## config.mk

```make
export PLATFORM = ihp-sg13g2
export DESIGN_NAME = in_fifo_pkt
export DESIGN_NICKNAME = d
export VERILOG_FILES = /design/src/rtl/usb_in_pkg.sv /design/src/rtl/in_fifo_pkt_mem.sv /design/src/rtl/in_fifo_pkt.sv
export SDC_FILE = /design/constraint.sdc
export NUM_CORES = 1
export LEC_CHECK = 0
export BUFFER_PORTS_ARGS = -buffer_cell sg13g2_buf_2
export CAP_MARGIN = 15
export CORE_AREA = 25 25 339 342
export CTS_CLUSTER_DIAMETER = 150
export DETAILED_ROUTE_END_ITERATION = 12
export DIE_AREA = 0 0 364 367
export PLACE_DENSITY = 0.69
export SYNTH_ARGS = -nofsm -noshare
export SYNTH_HDL_FRONTEND = slang
export SYNTH_SLANG_ARGS = --single-unit
```

## constraint.sdc

```tcl
create_clock -name clk_i -period 1.3 [get_ports clk_i]
set_input_delay 0.13 -clock clk_i [delete_from_list [all_inputs] [get_ports clk_i]]
set_output_delay 0.13 -clock clk_i [all_outputs]
set_load 0.01 [all_outputs]
```

## src/rtl/usb_in_pkg.sv

```systemverilog
// usb_in_pkg: shared types and helpers for the USB IN packet FIFO (in_fifo_pkt).
package usb_in_pkg;

  // Packet FSM states.
  typedef enum logic [1:0] {
    IDLE     = 2'd0,
    SEND     = 2'd1,
    WAIT_ACK = 2'd2
  } state_e;

  // Legal full-speed/high-speed IN endpoint packet sizes.
  typedef enum int {
    MPS_8  = 8,
    MPS_16 = 16,
    MPS_32 = 32,
    MPS_64 = 64
  } mps_e;

  // Ceil-log2 usable in constant expressions; clog2(1) == 0.
  function automatic int clog2(input int value);
    int res;
    res = 0;
    while ((1 << res) < value) res++;
    return res;
  endfunction

endpackage

```

## src/rtl/in_fifo_pkt_mem.sv

```systemverilog
// in_fifo_pkt_mem: DEPTH x 8 byte store, one synchronous write port and an
// asynchronous read port so the SIE sees the current byte without latency.
module in_fifo_pkt_mem
  import usb_in_pkg::*;
#(
  parameter  int DEPTH = 64,
  localparam int AW    = clog2(DEPTH)
) (
  input  logic          clk_i,
  input  logic          we_i,
  input  logic [AW-1:0] waddr_i,
  input  logic [7:0]    wdata_i,
  input  logic [AW-1:0] raddr_i,
  output logic [7:0]    rdata_o
);

  logic [7:0] mem_q [DEPTH];

  // Byte write; the array is deliberately left out of reset.
  // NOTE: data storage has no reset -- validity is tracked by the pointers,
  // and a reset on the array would turn it into flops plus a wide reset net.
  always_ff @(posedge clk_i) begin
    if (we_i) mem_q[waddr_i] <= wdata_i;
  end

  assign rdata_o = mem_q[raddr_i];

endmodule

```

## src/rtl/in_fifo_pkt.sv

```systemverilog
// in_fifo_pkt: USB IN byte FIFO with packet snapshot, ACK commit and retry
// rewind. Three pointers: wr (next free), rd (next to send), cm (oldest unacked).
// Optional build macro IN_FIFO_PKT_LEVEL_EN adds app_in_level_o and
// app_in_almost_full_o.
module in_fifo_pkt
  import usb_in_pkg::*;
#(
  parameter  int DEPTH           = 64,
  parameter  int MAX_PACKET_SIZE = MPS_8,
  localparam int PTR_W           = clog2(DEPTH),
  localparam int LEN_W           = clog2(MAX_PACKET_SIZE + 1)
) (
  input  logic             clk_i,
  input  logic             reset_n_i,
  input  logic             clk_gate_i,
  input  logic [7:0]       app_in_data_i,
  input  logic             app_in_valid_i,
  output logic             app_in_ready_o,
  input  logic             in_req_i,
  output logic [LEN_W-1:0] in_len_o,
  output logic [7:0]       in_data_o,
  output logic             in_valid_o,
  input  logic             in_ready_i,
  output logic             in_last_o,
  input  logic             in_ack_i,
  input  logic             in_retry_i,
`ifdef IN_FIFO_PKT_LEVEL_EN
  output logic [PTR_W:0]   app_in_level_o,
  output logic             app_in_almost_full_o,
`endif
  output logic             app_in_buffer_empty_o
);

  localparam int PW = PTR_W + 1;

  state_e           state_q, state_d;
  logic [PW-1:0]    wr_ptr_q, wr_ptr_d;
  logic [PW-1:0]    rd_ptr_q, rd_ptr_d;
  logic [PW-1:0]    cm_ptr_q, cm_ptr_d;
  logic [LEN_W-1:0] len_q, len_d;
  logic [LEN_W-1:0] left_q, left_d;

  logic [PW-1:0]    occupancy;
  logic [PW-1:0]    unsent;
  logic [LEN_W-1:0] snap_len;
  logic             wr_en;
  logic [7:0]       rd_data;

  // Pointer arithmetic wraps modulo 2*DEPTH, so plain subtraction gives counts.
  assign occupancy      = wr_ptr_q - cm_ptr_q;
  assign unsent         = wr_ptr_q - rd_ptr_q;
  assign snap_len       = (unsent > PW'(MAX_PACKET_SIZE)) ? LEN_W'(MAX_PACKET_SIZE)
                                                          : LEN_W'(unsent);
  assign app_in_ready_o = (occupancy != PW'(DEPTH));
  assign wr_en          = app_in_valid_i && app_in_ready_o;

  assign app_in_buffer_empty_o = (wr_ptr_q == cm_ptr_q);

`ifdef IN_FIFO_PKT_LEVEL_EN
  assign app_in_level_o       = occupancy;
  assign app_in_almost_full_o = (occupancy >= PW'(DEPTH - MAX_PACKET_SIZE));
`endif

  in_fifo_pkt_mem #(
    .DEPTH (DEPTH)
  ) u_mem (
    .clk_i   (clk_i),
    .we_i    (wr_en),
    .waddr_i (wr_ptr_q[PTR_W-1:0]),
    .wdata_i (app_in_data_i),
    .raddr_i (rd_ptr_q[PTR_W-1:0]),
    .rdata_o (rd_data)
  );

  // Only a live byte is presented; idle output reads as zero.
  assign in_data_o = in_valid_o ? rd_data : 8'h00;

  // Next-state logic for the packet FSM, read/commit pointers and lengths.
  // NOTE: every output of this block is defaulted first so no path leaves a
  // signal unassigned, which would otherwise infer a latch.
  always_comb begin
    state_d    = state_q;
    wr_ptr_d   = wr_ptr_q + PW'(wr_en);
    rd_ptr_d   = rd_ptr_q;
    cm_ptr_d   = cm_ptr_q;
    len_d      = len_q;
    left_d     = left_q;
    in_valid_o = 1'b0;
    in_last_o  = 1'b0;

    unique case (state_q)
      IDLE: begin
        // Snapshot uses pre-write pointers: a same-cycle write is excluded.
        if (clk_gate_i && in_req_i) begin
          len_d   = snap_len;
          left_d  = snap_len;
          state_d = (snap_len == '0) ? WAIT_ACK : SEND;
        end
      end

      SEND: begin
        in_valid_o = 1'b1;
        in_last_o  = (left_q == LEN_W'(1));
        if (clk_gate_i && in_retry_i && !in_ack_i) begin
          // Abort mid-packet: rewind to the oldest unacked byte.
          rd_ptr_d = cm_ptr_q;
          state_d  = IDLE;
        end else if (clk_gate_i && in_ready_i) begin
          rd_ptr_d = rd_ptr_q + PW'(1);
          left_d   = left_q - LEN_W'(1);
          if (left_q == LEN_W'(1)) state_d = WAIT_ACK;
        end
      end

      WAIT_ACK: begin
        if (clk_gate_i && in_ack_i) begin
          cm_ptr_d = rd_ptr_q;
          state_d  = IDLE;
        end else if (clk_gate_i && in_retry_i) begin
          rd_ptr_d = cm_ptr_q;
          state_d  = IDLE;
        end
      end

      default: state_d = IDLE;
    endcase
  end

  // State and pointer registers with synchronous active-low reset.
  // NOTE: non-blocking assignments here so every register samples the
  // pre-edge values computed above, independent of statement order.
  always_ff @(posedge clk_i) begin
    if (!reset_n_i) begin
      state_q  <= IDLE;
      wr_ptr_q <= '0;
      rd_ptr_q <= '0;
      cm_ptr_q <= '0;
      len_q    <= '0;
      left_q   <= '0;
    end else begin
      state_q  <= state_d;
      wr_ptr_q <= wr_ptr_d;
      rd_ptr_q <= rd_ptr_d;
      cm_ptr_q <= cm_ptr_d;
      len_q    <= len_d;
      left_q   <= left_d;
    end
  end

  assign in_len_o = len_q;

endmodule

```

==> summary.md <==
| Metric | Value |
|---|---|
| Grt Metal3 use | `0.148` |
| Fraction of layout cells with a size suffix above 1 | `0.176` |
| Die width | `364 µm` |
| Tot Pwr | `41.6 mW` |
| Initial DRC Count | `923` |
| Setup WS post-layout | `-0.618 ns` |
| Hold WC Path Type | `in -> reg` |
| Drt total wl | `96,700 µm` |
| Crit path buffers/inverters | `4` |
| Synth area leader | `dfrbpq_1` |
| Metal4 Track Usage GR | `0.000889` |
| Core area | `98,300 µm²` |
| Max-fanout violation count | `1` |
| Gp weighted congestion | `0.483` |
| Leak pwr | `2790 nW` |
| Die height | `367 µm` |
| CTS max path bufs | `3` |
| Outcome | `complete, but fails checks` |
| Int Pwr | `35.3 mW` |
| Num rows | `83` |
| Maximum vdd ir drop | `8.02 mV` |
| Final Cycle Share | `1.48` |
| Hold depth | `2` |
| FF-to-FF End | `u_mem.mem_q[24][5]$_DFFE_PP_` |
| RSZ-0062 raised after global routing | `yes` |
| Final Setup Violations | `525` |
| Layout Skew | `0.0439 ns` |
| Synth Instances | `1,858` |
| Cell Pwr Density | `663 nW/µm²` |
| Clk pin slew, worst setup/hold paths | `0.03 ns` |
| GR Util All Layers | `0.0932` |
| Hpwl dp | `70,100 µm` |
| R2R depth | `13` |
| Sw Pwr | `6.34 mW` |
| Max Cap Viol | `0` |
| Placed Cells | `2,621` |
| DR vias | `17,200` |
| Relative slew slack | `0.885` |
| Initial antenna violation count | `0` |
| Final Max Slew Viols | `0` |
| Die ar. | `134,000 µm²` |
| Via-per-instance ratio | `6.11` |
| Layout Nets | `2,813` |
| Fin crit period | `1.92 ns` |
| Final hold violation count | `0` |
| CP Cell Sequence | `buf_8, buf_8, buf_1, mux4_1, mux4_1, a22oi_1, o21ai_1, buf_2` |
| Failing checks | `max-fanout violations, negative setup slack` |
| Ant diodes | `0` |
| CTS HTree Levels | `4` |
| Cts bufs inserted | `86` |
| FF-to-FF setup slack | `-0.20 ns` |
| Metal2 usage | `0.233` |
| First-pass GRT wire length | `142,000 µm` |
| CTS sink cnt | `549` |
| CP Max Fanout | `6` |
| Root Buffer | `buf_16` |
| Port Buffers | `31` |
| # IOs | `32` |
| Share of the synthesized area in the top cell type | `0.550` |
| Synth Register Bits | `549` |
| WL/cell | `34.4 µm` |
| Main synth FF type | `dfrbpq_1` |
| Area contributors post-synth | `dfrbpq_1, mux2_1, mux4_1, buf_8, buf_1` |
| Comb pwr share | `0.043` |
| Later-pin clock latency in the skew report | `0.36 ns` |
| Pin count of the biggest net entering global routing | `17` |
| Vias in the first global route | `18,100` |
| Area growth syn-to-layout | `28.4%` |
| Hold endpoint | `u_mem.mem_q[10][7]$_DFFE_PP_` |
| Critical Path RT | `1.17 ns` |
| Switching part of the total | `0.152` |
| Netlist cell types | `39` |
| Residual DRC count | `0` |
| Fill cell count | `4,244` |
| Tapcells | `0` |
| CP Launch Type | `flop` |
| Synthesized cell area | `48,900 µm²` |
| Commonest cells after routing, fill and taps aside | `tiehi, dfrbpq_1, mux2_1` |
| Crit-path leading delay family | `multiplexers` |
| YS warnings | `1` |
| Clk pwr share | `0.387` |
| Drt first pass iters | `4` |
| Util after Layout | `0.639` |
| Final instance count without filler cells | `2,807` |
| Setup crit end kind | `primary output` |
| Crit Reg-Reg Startpoint | `wr_ptr_q[4]$_SDFF_PN0_` |
| TritonCTS clock tree | `built` |
| Hold_sp | `app_in_data_i[7]` |
| CP arrival | `1.79 ns` |
| Initial core utilization | `0.497` |
| Crit path largest cell delay | `0.23 ns` |
| Post-synthesis sequential area ratio | `0.550` |
| Fmax | `521 MHz` |
| Critical path type | `reg -> out` |
| CP max stage cell | `dfrbpq_2` |
| Avg Cell Area, Syn | `26.3 µm²` |
| Worst Tran Pin Value | `0.288 ns` |
| Total grt overflow | `0` |
| DRT antenna net count | `0` |
| Gr busiest metal | `Metal2` |
| Sequential share of power | `0.570` |
| Most common cell after layout, fill and taps aside | `tiehi` |
-- worst register-to-register path, stage by stage, from the launching register on --
cell      delay (ns)
dfrbpq_2        0.19
xor2_1          0.11
nor2_2          0.07
nand4_1         0.18
buf_2           0.13
buf_2           0.08
nand2_2         0.04
buf_8           0.10
buf_16          0.08
nor3_2          0.03
buf_8           0.11
buf_2           0.09
buf_8           0.07
mux2_1          0.12
-- worst max path at each step --
stage	start	endpoint	slack [ns]	depth (start not counted)
floorplan	wr_ptr_q[3]$_SDFF_PN0_	u_mem.mem_q[34][0]$_DFFE_PP_	-0.05	11
global placement	flop	in_data_o[5]	-0.37	8
detailed placement	flop	in_data_o[3]	-0.59	10
CTS	flop	in_data_o[4]	-0.63	9
global route	flop	in_data_o[4]	-0.73	8
finish	flop	in_data_o[5]	-0.62	8
-- cell usage after synthesis, types with 27 or more instances --
master    instances
o21ai_1          48
nand2b_1         27
mux2_1          524
buf_1            95
buf_8            41
nand3_1          49
dfrbpq_1        549
mux4_1          152
buf_4            43
nor3_1           29
nor2_1           39
buf_2            53
-- cell families after synthesis --
logic type / Yosys count / synth area share
muxes: 676 / 0.313
DFF: 549 / 0.550
other: 1 / 0.000148
buffers and inverters: 249 / 0.0618
xor gates and xnor gates: 20 / 0.00593
and+or+nand+nor: 261 / 0.0487
AOI/OAI and AO/OA: 102 / 0.0210
-- state kept, by name (all words and copies together) (netlist names), named ones only --
signal       cells
u_mem.mem_q    512
wr_ptr_q         7
rd_ptr_q         7
cm_ptr_q         7
in_len_o         4
state_q          2
left_q           4
-- layout make-up --
type,instances,area [µm²],share of cell area
inverters,13,92.5,0.00147
repair buffers,539,8080,0.129
tie cells,549,3980,0.0634
flip-flops and latches,549,26900,0.429
clock buffers,98,4420,0.0704
multi-input cells,1059,19300,0.307
-- power groups by stage --
stage	combinational [mW]	clock (mW)	sequential, mW
6_report	1.78	16.1	23.7
5_1_grt	1.92	16.9	23.7
4_1_cts	1.68	16.2	23.7
3_5_place_dp	1.58	0	23.9
3_3_place_gp	1.55	0	23.9
2_1_floorplan	1.17	0	23.8
-- repair_timing --
action	CTS	global route
hold buffers	5	2
resized for setup	127	150
setup buffers	41	57
pin swaps	46	44
endpoints found under the hold margin	12	3
endpoints found under the setup margin	542	551
-- through the flow --
step                TNS (ns)  hold slack, ns  worst slack, ns  area, µm²
floorplan             -11.21           0.292          -0.0536      53000
global placement      -80.22           0.286           -0.373      55500
detailed placement    -88.24           0.286           -0.588      55500
CTS                   -45.11        0.000126           -0.633      61300
global route          -82.11         -0.0522           -0.734      62800
finish                -62.76          0.0712           -0.618      62800
-- metal layers --
metal	vias to the layer above	part of all wire	wire, µm
Metal5	-	0.000021	2
Metal4	2	0.022	2120
Metal3	317	0.43	41600
Metal2	8113	0.55	53000
Metal1	8729	-	-
Power figures use the tool's default switching activity.
